## src/rtl/multipass_shift_unit.sv

```systemverilog
// multipass_shift_unit: splits wide shift amounts into passes of at most PASS_MAX bits through an 8-bit barrel shifter
module barrel_shifter (
  input  logic [7:0] in,
  input  logic [2:0] shamt,
  input  logic       dir,
  output logic [7:0] out
);
  assign out = dir ? in << shamt : in >> shamt;
endmodule

module multipass_shift_unit #(
  parameter int SHAMT_W  = 5,
  parameter int PASS_MAX = 7
) (
  input  logic               clk,
  input  logic               rst_n,
  input  logic               in_valid,
  output logic               in_ready,
  input  logic [7:0]         in_data,
  input  logic [SHAMT_W-1:0] in_shamt,
  input  logic               in_dir,
  output logic               out_valid,
  input  logic               out_ready,
  output logic [7:0]         out_data,
  output logic [2:0]         out_passes
);
  localparam logic [1:0] IDLE  = 2'd0;
  localparam logic [1:0] SHIFT = 2'd1;
  localparam logic [1:0] DONE  = 2'd2;
  logic [1:0]         state;
  logic [7:0]         acc;
  logic [SHAMT_W-1:0] rem;
  logic [SHAMT_W-1:0] step;
  logic               dir_q;
  logic [2:0]         cnt;
  logic [2:0]         bs_shamt;
  logic [7:0]         bs_out;
  // Per-pass amount is capped at PASS_MAX; the shifter sees zero outside SHIFT so it passes acc through.
  always_comb begin
    step     = rem > SHAMT_W'(PASS_MAX) ? SHAMT_W'(PASS_MAX) : rem;
    bs_shamt = state == SHIFT ? step[2:0] : 3'd0;
  end
  barrel_shifter u_bs (
    .in    (acc),
    .shamt (bs_shamt),
    .dir   (dir_q),
    .out   (bs_out)
  );
  assign in_ready   = rst_n && state == IDLE;
  assign out_valid  = state == DONE;
  assign out_data   = acc;
  assign out_passes = cnt;
  // Accept a command, run one pass per cycle until the remaining amount is exhausted, then hold the result.
  always_ff @(posedge clk or negedge rst_n) begin
    if (!rst_n) begin
      state <= IDLE;
      acc   <= '0;
      rem   <= '0;
      dir_q <= 1'b0;
      cnt   <= '0;
    end else if (state == IDLE) begin
      if (in_valid) begin
        acc   <= in_data;
        rem   <= in_shamt;
        dir_q <= in_dir;
        cnt   <= '0;
        state <= in_shamt == '0 ? DONE : SHIFT;
      end
    end else if (state == SHIFT) begin
      acc   <= bs_out;
      rem   <= rem - step;
      cnt   <= cnt + 3'd1;
      state <= rem == step ? DONE : SHIFT;
    end else begin
      state <= out_ready ? IDLE : DONE;
    end
  end
endmodule
```

## config.mk

```make
export PLATFORM = ihp-sg13g2
export DESIGN_NAME = multipass_shift_unit
export DESIGN_NICKNAME = d
export VERILOG_FILES = /design/src/rtl/multipass_shift_unit.sv
export SDC_FILE = /design/constraint.sdc
export NUM_CORES = 1
export LEC_CHECK = 0
export ABC_AREA = 1
export ABC_CLOCK_PERIOD_IN_PS = 1100
export BUFFER_PORTS_ARGS = -buffer_cell sg13g2_buf_2
export CORE_ASPECT_RATIO = 0.7
export CORE_MARGIN = 25
export CORE_UTILIZATION = 40
export CTS_CLUSTER_SIZE = 6
export DETAILED_ROUTE_END_ITERATION = 7
export GPL_ROUTABILITY_DRIVEN = 0
export GPL_TIMING_DRIVEN = 0
export SYNTH_ARGS = -nofsm -noshare
export SYNTH_HDL_FRONTEND = slang
export SYNTH_SLANG_ARGS = --single-unit
```

## constraint.sdc

```tcl
create_clock -name clk -period 1.1 [get_ports clk]
set_clock_uncertainty 0.05 [all_clocks]
set_input_delay 0.22 -clock clk [delete_from_list [all_inputs] [get_ports clk]]
set_output_delay 0.22 -clock clk [all_outputs]
set_load 0.1 [all_outputs]
```

==> qor.yml, run 1 <==
crit_family: "simple AND/OR/NAND/NOR gates"
finalCriticalPeriod_ns: 1.23
unrepaired_setup_endpoints_after_global_routing: "yes"
slew_violations: 0
post-route-period-util_pct: 112
grt_antenna_before_repair: 0
ys_seq_area_share_pct: 35.7
drt.antenna.violating_nets: 0
critical_path_arrival_ns: 1.26
design.final.nets: 327
synth.yosys.warnings: 1
ys_types: 22
dieHeight_microns: 118
postPlaceCellArea_sq_um: 2950
regArea_sq_um: 945
core_sq_um: 6170
netlist_instances: 225
grtUsageTotal_pct: 5.94
fanout_violations: 0
cts_inserted_buffers: 5
post-route-worst-setup-slack_ns: -0.130
io_pins: 31
root_buffer: "sg13g2_buf_4"
fraction_of_synthesized_cell_area_taken_by_the_top_area_cell_type_pct: 35.7
clock-sinks: 19
drc_errors: 0
worst_hold_path_type: "in2reg"
ratio_of_cells_with_drive_above_1_in_the_final_layout_pct: 36.1
cts_max_path_buffers: 2
insertion_delay_ns: 0.20
grt_first_pass_wirelength_mm: 11.4
path_clk_slew_ns: 0.04
hold_violations: 0
synth.ff_latch_count: 19
grt-ovfl-total: 0
post-dp-hpwl_mm: 5.21
critical_path.cell_chain: "inv_2, nand2_2, inv_4, nand2_2, buf_1, nand2_1, nand3_1, nand3_1, nand3_1, nand2_1, nand2_1"
endpoint_kind: "flip-flop"
drtIter0Drc: 147
taps: 0
ctsHtreeMaxLevel: 2
final_design_area_no_fill_sq_um: 3610
multiInputGateArea_sq_um: 1630
worst-setup-path-type: "reg2reg"
row_count: 17
max_cap_viol_count: 0
critical_path_max_stage_delay_ns: 0.20
critical_path.slowest_cell: "sg13g2_dfrbpq_2"
mapped_area_sq_um: 2610
violations: "setup timing"
floorplan.initialDensity_pct: 42.2
detail_route.wl_per_cell_microns: 23.9
vias: 1810
wl_metal2_mm: 3.38
timing.critical_path.required_ns: 1.13
routed-wl-metal4_microns: 523
worst_slew_pin_slew_ns: 0.234
crit_fanout: 6
max_slew_margin_pct: 90.7
syn_area_per_cell_sq_um: 11.6
antenna-diode-count: 0
totalWireLength_mm: 7.40
drt-vias-per-instance: 5.84
synth_fp_nets: 243
io_buffer_count: 30
metal3_length_mm: 3.47
nFillCells: 357
tritoncts: "built"
setup_viol: 11
vias_in_the_first_global_route: 1783
start_kind: "flip-flop"
run_status: "finished, violations left"
die-area_sq_um: 17200
critical_path.n_buffers_inverters: 3
area_growth_syn_to_layout_pct: 38.6
yosys-top-cells-area: "sg13g2_dfrbpq_1 (36%), sg13g2_nand2_1 (16%), sg13g2_nand3_1 (10%), sg13g2_nor2_1 (9.5%), sg13g2_a21oi_1 (8.4%)"
holdBufCountCts: 0
grt_max_degree: 9
die_w_microns: 146
fmax_ghz: 0.813
yosys.area.top_type: "sg13g2_dfrbpq_1"
drtPass1Iterations: 4
==> path summary, 6_finish.rpt <==
check | slack (ns) | cells after the start | end | startpoint
worst max-delay path | -0.13 | 11 | out_data[7]$_DFFE_PN0P_ | state[1]$_DFFE_PN0P_
worst min-delay path | 0.15 | 3 | dir_q$_DFFE_PN0P_ | in_dir
worst max register to register | -0.13 | 11 | out_data[7]$_DFFE_PN0P_ | state[1]$_DFFE_PN0P_
worst min register to register | 0.25 | 1 | out_passes[2]$_DFFE_PN0P_ | out_passes[2]$_DFFE_PN0P_
max in group asynchronous | 0.48 | 2 | out_data[5]$_DFFE_PN0P_ | rst_n
min in group asynchronous | 0.22 | 1 | out_data[6]$_DFFE_PN0P_ | rst_n
==> worst reg2reg max path: stages (launching register included) <==
cell             delay [ns]
sg13g2_dfrbpq_2        0.20
sg13g2_inv_2           0.04
sg13g2_nand2_2         0.12
sg13g2_inv_4           0.06
sg13g2_nand2_2         0.08
sg13g2_buf_1           0.09
sg13g2_nand2_1         0.07
sg13g2_nand3_1         0.13
sg13g2_nand3_1         0.07
sg13g2_nand3_1         0.10
sg13g2_nand2_1         0.06
sg13g2_nand2_1         0.05
==> metal layers <==
metal,global-route usage (%),vias up,share of wire [%]
Metal5,0,-,0.42
Metal4,0,5,7.1
Metal3,10.2,88,47
Metal2,14.0,796,46
Metal1,-,921,-
==> what timing repair did <==
action / CTS / global route
hold endpoints to repair: 0 / 0
gates resized for setup: 43 / 27
setup buffers: 26 / 14
setup endpoints to repair: 18 / 20
pin swaps: 24 / 20
==> logic make-up (layout without fill, tap and decap cells) <==
| logic type | Yosys count | count (layout) | synth area share (%) |
|---|---|---|---|
| AND/OR/NAND/NOR | 141 | 141 | 43.3 |
| AO/OA/AOI/OAI | 40 | 40 | 14.9 |
| buffers and inverters | 25 | 110 | 6.06 |
| flip-flops | 19 | 19 | 35.7 |
==> cells in the final DEF, fill, tap and decap left out, types with 6 or more instances in the layout <==
| cell | count |
|---|---|
| sg13g2_buf_4 | 7 |
| sg13g2_buf_8 | 8 |
| sg13g2_a21oi_1 | 20 |
| sg13g2_dfrbpq_1 | 11 |
| sg13g2_inv_2 | 7 |
| sg13g2_nand2_2 | 19 |
| sg13g2_dfrbpq_2 | 8 |
| sg13g2_buf_1 | 33 |
| sg13g2_buf_2 | 40 |
| sg13g2_nor2_1 | 23 |
| sg13g2_nand2_1 | 46 |
| sg13g2_a21oi_2 | 6 |
| sg13g2_nand3_1 | 30 |
| sg13g2_inv_1 | 13 |
| sg13g2_nor2_2 | 14 |
| sg13g2_o21ai_1 | 9 |
==> cells in the mapped netlist <==
cell and n:
sg13g2_a21o_1 1, sg13g2_a21oi_1 24, sg13g2_a21oi_2 2, sg13g2_a221oi_1 1
sg13g2_a22oi_1 3, sg13g2_and2_1 1, sg13g2_buf_1 2, sg13g2_buf_2 2
sg13g2_dfrbpq_1 19, sg13g2_inv_1 17, sg13g2_inv_2 3, sg13g2_inv_4 1
sg13g2_nand2_1 59, sg13g2_nand2_2 6, sg13g2_nand2b_1 2, sg13g2_nand3_1 30
sg13g2_nor2_1 34, sg13g2_nor2_2 3, sg13g2_nor2b_1 4, sg13g2_nor4_1 1
sg13g2_o21ai_1 9, sg13g2_or2_1 1
==> per-stage QoR <==
step / cells / worst slack [ns] / utilization [%] / hold slack (ns) / setup TNS (ns)
final: 310 / -0.130 / 58.5 / 0.152 / -0.936
after global routing: 310 / -0.223 / 58.5 / 0.145 / -1.84
after CTS: 296 / -0.0814 / 55.1 / 0.147 / -0.519
after detailed placement: 263 / -0.334 / 47.8 / 0.239 / -3.73
after global placement: 255 / -0.222 / 46.9 / 0.227 / -2.13
after floorplan: 225 / 0.00673 / - / 0.237 / 0
==> flip-flops by register name, summed over array words and instances (netlist names) <==
| signal | flops |
|---|---|
| state | 2 |
| rem | 5 |
| dir_q | 1 |
| out_passes | 3 |
| out_data | 8 |
==> cell type report <==
type	instances	share of cell area (%)
multi-input cells	181	45.1
flip-flops and latches	19	26.2
repair buffers	77	20.9
inverters	21	3.82
clock buffers	7	2.41
plain buffers	4	1.41
clock inverters	1	0.151
Power of run 1 is left out: the tool's default activity adds up to more than one toggle a clock period on the data nets, which glitch-free logic cannot reach.
==> run 2: changes to the inputs <==
CORE_MARGIN = 18   (was 25)
HOLD_SLACK_MARGIN = 0.12   (was default)
SYNTH_HIERARCHICAL = 1   (was default)
==> run 2 against run 1 <==
  * The run still ends with setup timing unresolved
  * Final cell count is 3.9% lower
  * Flip-flop and latch count stayed put
  * Die area is 16% lower
  * Register-to-register slack lost 0.17 ns
  * Non-clock buffer count fell by 7
  * Count of clock-buffer cells in the layout down 1
  * Area after synthesis increased by 8.4%
  * Sequential share of layout area fell by 1.2 points
  * Fmax is 12% lower
  * Utilization is 2.7 points lower
  * Critical endpoint unchanged
==> qor.yml, run 2 <==
critical_path_arrival_ns: 1.42  # +0.16 ns
synth_fp_nets: 242  # -0.41%
crit_family: "compound AO/OA/AOI/OAI gates"
antenna-diode-count: 0  # unchanged
vias_in_the_first_global_route: 1720  # -3.5%
cts_inserted_buffers: 5  # unchanged
grt_antenna_before_repair: 0  # unchanged
run_status: "finished, violations left"
ratio_of_cells_with_drive_above_1_in_the_final_layout_pct: 39.9  # +3.8 points
fraction_of_synthesized_cell_area_taken_by_the_top_area_cell_type_pct: 33.0  # -2.8 points
die-area_sq_um: 14500  # -16%
worst_slew_pin_slew_ns: 0.248  # +0.0138 ns
endpoint_kind: "flip-flop"
path_common_cell: "sg13g2_a21oi_2"
grt_max_degree: 9  # unchanged
drt.antenna.violating_nets: 0  # unchanged
start_kind: "flip-flop"
synth_common_cells: "sg13g2_nand3_1 (42), sg13g2_nand2_1 (30), sg13g2_a21oi_1 (27), sg13g2_nor2_1 (27), sg13g2_inv_1 (22)"
nFillCells: 386  # +8.1%
design.final.nets: 316  # -3.4%
critical_path.slowest_cell: "sg13g2_dfrbpq_2"
drt-vias-per-instance: 6.04  # +3.5%
grtUsageTotal_pct: 6.72  # +0.77 points
tritoncts: "built"
syn_area_per_cell_sq_um: 12.6  # +8.8%
holdBufCountCts: 0  # unchanged
vias: 1801  # -0.50%
die_w_microns: 136  # -6.9%
fmax_ghz: 0.716  # -12%
max_slew_margin_pct: 90.1  # -0.55 points
largest_register_ff_count: 8  # unchanged
max_cap_viol_count: 0  # unchanged
cts_max_path_buffers: 2  # unchanged
synth.yosys.warnings: 4  # +3
finalCriticalPeriod_ns: 1.40  # +0.167 ns
insertion_delay_ns: 0.19  # about the same
ys_seq_area_share_pct: 33.0  # -2.8 points
core_sq_um: 6790  # +10%
yosys.area.top_type: "sg13g2_dfrbpq_1"
critical_path.cell_chain: "inv_4, nand2_2, a21oi_2, inv_4, buf_16, nand2_2, nand3_1, buf_1, a21oi_2, a21oi_2, inv_2, nor2_2, a21oi_2, a21oi_1"
netlist_instances: 224  # -0.44%
post-route-period-util_pct: 127  # +15 points
ctsHtreeMaxLevel: 2  # unchanged
taps: 0  # unchanged
setup_viol: 11  # unchanged
io_buffer_count: 30  # unchanged
post-dp-hpwl_mm: 5.19  # -0.40%
crit_fanout: 8  # +2
timing.critical_path.required_ns: 1.12  # about the same
critical_path.n_buffers_inverters: 5  # +2
regArea_sq_um: 947  # +0.19%
drc_errors: 0  # unchanged
worst-setup-path-type: "reg2reg"
ys_types: 25  # +14%
violations: "setup timing"
detail_route.wl_per_cell_microns: 24.1  # +1.0%
io_pins: 31  # unchanged
floorplan.initialDensity_pct: 41.6  # -0.68 points
drtIter0Drc: 57  # -61%
mapped_area_sq_um: 2820  # +8.4%
multiInputGateArea_sq_um: 1650  # +1.3%
clock-sinks: 19  # unchanged
fanout_violations: 0  # unchanged
post-route-worst-setup-slack_ns: -0.297  # -0.167 ns
critical_path_max_stage_delay_ns: 0.20  # about the same
most_repeated_cell_in_the_gate_level_netlist_after_synthesis: "sg13g2_nand3_1"
path_clk_slew_ns: 0.05  # about the same
ys_dominant_reg_cell: "sg13g2_dfrbpq_1"
root_buffer: "sg13g2_buf_4"
grt-ovfl-total: 0  # unchanged
area_growth_syn_to_layout_pct: 34.3
unrepaired_setup_endpoints_after_global_routing: "yes"
worst_hold_path_type: "in2reg"
preCtsSetupSlack_ns: -0.526  # -0.192 ns
slew_violations: 0  # unchanged
dieHeight_microns: 106  # -9.6%
yosys-top-cells-area: "sg13g2_dfrbpq_1 (33%), sg13g2_nand3_1 (13%), sg13g2_a21oi_1 (8.7%), sg13g2_nand2_1 (7.7%), sg13g2_nor2_1 (6.9%)"
row_count: 18  # +1
drtPass1Iterations: 4  # unchanged
hold_violations: 0  # unchanged
totalWireLength_mm: 7.19  # -2.9%
synth.ff_latch_count: 19  # unchanged
layout.cells.most_common: "sg13g2_nand3_1"
grt_first_pass_wirelength_mm: 10.7  # -6.3%
layout_common_cells: "sg13g2_nand3_1 (42), sg13g2_buf_2 (35), sg13g2_nand2_1 (24), sg13g2_buf_1 (24), sg13g2_nor2_1 (23)"
## run 2: cell type report
cell class | instances | area share [%]
clock inverter | 1 | 0.144
sequential | 19 | 25.0
buffer | 7 | 4.50
clock buffer | 6 | 2.11
multi-input combinational | 172 | 43.6
timing repair buffer | 67 | 19.8
inverter | 26 | 4.88
## run 2: routing by layer
layer,vias up,GRT usage [%],wire [microns]
Metal4,0,0.297,431
Metal1,901,-,-
Metal2,814,15.6,3390
Metal5,-,0,0
Metal3,86,11.5,3370
## run 2: worst register-to-register path, stage by stage (launching register included)
cell,delay (ns)
sg13g2_dfrbpq_2,0.20
sg13g2_inv_4,0.03
sg13g2_nand2_2,0.09
sg13g2_a21oi_2,0.18
sg13g2_inv_4,0.07
sg13g2_buf_16,0.09
sg13g2_nand2_2,0.04
sg13g2_nand3_1,0.13
sg13g2_buf_1,0.11
sg13g2_a21oi_2,0.08
sg13g2_a21oi_2,0.04
sg13g2_inv_2,0.03
sg13g2_nor2_2,0.03
sg13g2_a21oi_2,0.06
sg13g2_a21oi_1,0.05
## run 2: worst paths after layout
check,startpoint,end,slack [ns],cells after the start
worst min register to register,rem[4]$_DFFE_PN0P_,rem[4]$_DFFE_PN0P_,0.25,2
worst min-delay path,in_shamt[4],rem[4]$_DFFE_PN0P_,0.16,3
max in group asynchronous,rst_n,out_data[3]$_DFFE_PN0P_,0.46,2
worst max register to register,state[1]$_DFFE_PN0P_,out_data[7]$_DFFE_PN0P_,-0.30,14
min in group asynchronous,rst_n,out_data[6]$_DFFE_PN0P_,0.23,1
worst max-delay path,state[1]$_DFFE_PN0P_,out_data[7]$_DFFE_PN0P_,-0.30,14
## run 2: stage by stage
step                      util [%]  hold WS (ns)  cells  area (sq um)  setup TNS, ns
after CTS                     52.6         0.152    285          3580          -1.95
final                         55.8         0.158    298          3790          -2.29
after detailed placement      47.4         0.247    264          3220          -4.21
after global routing          55.8         0.148    298          3790          -3.15
after global placement        46.3         0.241    254          3140          -2.26
after floorplan                  -         0.225    224          2870         -0.729
## run 2: logic make-up after synthesis
family                 share of synthesized area [%]
DFF                                             33.0
and+or+nand+nor                                 40.7
buffers and inverters                           12.1
muxes                                          0.643
AOI/OAI and AO/OA                               13.6
## run 2: what timing repair did
item | in CTS | in global routing
setup endpoints to repair | 9 | 14
setup buffers | 15 | 14
pin swaps | 17 | 20
gates resized for setup | 28 | 20
Power of run 2 is left out for the same reason.
==> run 3: changes to the inputs <==
CTS_BUF_LIST = sg13g2_buf_4 sg13g2_buf_8 sg13g2_buf_16   (was default)
==> run 3 against run 2 <==
  * The run still ends with setup timing unresolved
  * Sequential share of layout area increased by 0.060 points
  * Highest routed layer unchanged
  * Fmax decreased by 0.17%
  * Critical path type unchanged
  * Design area decreased by 0.24%
  * Utilization decreased by 0.13 points
==> qor.yml, run 3 (synthesized netlist as in run 2, its figures left out) <==
endpoint_kind: "flip-flop"
path_clk_slew_ns: 0.05  # about the same
setup_viol: 11  # unchanged
post-route-period-util_pct: 127  # +0.22 points
drc_errors: 0  # unchanged
timing.reg2reg.worst_path_depth: 14  # unchanged
area_growth_syn_to_layout_pct: 33.9
layout_common_cells: "sg13g2_nand3_1 (42), sg13g2_buf_2 (35), sg13g2_nand2_1 (24), sg13g2_nor2_1 (23)"
crit_fanout: 8  # unchanged
post-dp-hpwl_mm: 5.19  # unchanged
fanout_violations: 0  # unchanged
die_w_microns: 136  # unchanged
drt.antenna.violating_nets: 0  # unchanged
detail_route.wl_per_cell_microns: 24.1  # -0.32%
grt_antenna_before_repair: 0  # unchanged
vias: 1806  # +0.28%
hold_path_depth: 3  # unchanged
setup.reg_to_reg.worst_slack_ns: -0.30  # about the same
layoutNonFillerInstCount: 297  # -0.34%
io_pins: 31  # unchanged
min-delay-start: "in_shamt[4]"
max_cap_viol_count: 0  # unchanged
layout.cells.most_common: "sg13g2_nand3_1"
insertion_delay_ns: 0.19  # about the same
antenna-diode-count: 0  # unchanged
grtUsageTotal_pct: 6.72  # unchanged
io_buffer_count: 30  # unchanged
taps: 0  # unchanged
timing.critical_path.required_ns: 1.12  # about the same
row_count: 18  # unchanged
ratio_of_cells_with_drive_above_1_in_the_final_layout_pct: 40.1  # +0.13 points
run_status: "finished, violations left"
start_kind: "flip-flop"
grt-ovfl-total: 0  # unchanged
dieHeight_microns: 106  # unchanged
r2r-end: "out_data[7]$_DFFE_PN0P_"
max_slew_margin_pct: 90.1  # about the same
design.final.nets: 315  # -0.32%
ctsHtreeMaxLevel: 2  # unchanged
post-route-worst-setup-slack_ns: -0.299  # -0.00243 ns
totalWireLength_mm: 7.14  # -0.65%
largest_register_ff_count: 8  # unchanged
drt-vias-per-instance: 6.08  # +0.62%
cts_max_path_buffers: 2  # unchanged
worst_slew_pin_slew_ns: 0.248  # +0.0000193 ns
core_sq_um: 6790  # unchanged
cp-startpoint: "state[1]$_DFFE_PN0P_"
cts_inserted_buffers: 5  # unchanged
root_buffer: "sg13g2_buf_4"
worst_hold_path_type: "in2reg"
clock-sinks: 19  # unchanged
drtIter0Drc: 68  # +19%
fmax_ghz: 0.715  # -0.17%
vias_in_the_first_global_route: 1720  # unchanged
finalCriticalPeriod_ns: 1.40  # +0.00243 ns
violations: "setup timing"
die-area_sq_um: 14500  # unchanged
critical_path_arrival_ns: 1.42  # about the same
r2r_start: "state[1]$_DFFE_PN0P_"
slew_violations: 0  # unchanged
tritoncts: "built"
hold_violations: 0  # unchanged
grt_first_pass_wirelength_mm: 10.7  # unchanged
unrepaired_setup_endpoints_after_global_routing: "yes"
worst-setup-path-type: "reg2reg"
drtPass1Iterations: 4  # unchanged
floorplan.initialDensity_pct: 41.6  # unchanged
grt_max_degree: 9  # unchanged
placed_cells_incl_taps: 264  # unchanged
whs_endpoint: "rem[4]$_DFFE_PN0P_"
## run 3: cell count changes in the layout (fill, tap and decap cells not counted), sizes merged
| cell | delta |
|---|---|
| buf | -2 |
| inv | +1 |
## run 3: layer usage
| layer | GRT usage (%) | wire length (microns) |
|---|---|---|
| Metal5 | 0 | 0 |
| Metal4 | 0.297 | 349 |
| Metal3 | 11.5 | 3360 |
| Metal2 | 15.6 | 3430 |
## run 3: critical path, stage by stage, from the launching register on
cell,delay [ns]
sg13g2_dfrbpq_2,0.20
sg13g2_inv_4,0.03
sg13g2_nand2_2,0.09
sg13g2_a21oi_2,0.18
sg13g2_inv_4,0.07
sg13g2_buf_16,0.09
sg13g2_nand2_2,0.04
sg13g2_nand3_1,0.14
sg13g2_buf_1,0.11
sg13g2_a21oi_2,0.08
sg13g2_a21oi_2,0.04
sg13g2_inv_2,0.03
sg13g2_nor2_2,0.03
sg13g2_a21oi_2,0.06
sg13g2_a21oi_1,0.05
## run 3: final cells by class
class / count / area, sq um
clock inverters: 2 / 10.9
repair buffers: 66 / 744
clock buffers: 5 / 72.6
plain buffers: 7 / 171
multi-input cells: 172 / 1650
inverters: 26 / 185
flip-flops and latches: 19 / 947
fillers: 389 / 3010
## run 3: timing repair
action / CTS / global route
gates resized for setup: 28 / 20
setup endpoints to repair: 9 / 14
hold buffers: 0 / 0
pin swaps: 17 / 20
setup buffers: 15 / 13
## run 3: how the worst max path moves through the flow
stage | endpoint | slack, ns
6_report | out_data[7]$_DFFE_PN0P_ | -0.30
5_1_grt | out_data[3]$_DFFE_PN0P_ | -0.38
3_3_place_gp | out_data[0]$_DFFE_PN0P_ | -0.34
3_5_place_dp | out_data[0]$_DFFE_PN0P_ | -0.53
4_1_cts | out_data[0]$_DFFE_PN0P_ | -0.26
2_1_floorplan | out_data[7]$_DFFE_PN0P_ | -0.13
## run 3: through the flow
stage                     worst slack [ns]  area [sq um]  util (%)  hold slack (ns)  setup TNS, ns
after floorplan                     -0.128          2870         -            0.225         -0.729
after global placement              -0.339          3140      46.3            0.241          -2.26
after detailed placement            -0.526          3220      47.4            0.247          -4.21
after CTS                           -0.261          3570      52.6            0.152          -1.96
after global routing                -0.376          3780      55.7            0.148          -3.13
final                               -0.299          3780      55.7            0.158          -2.27
Power of run 3 is left out for the same reason.
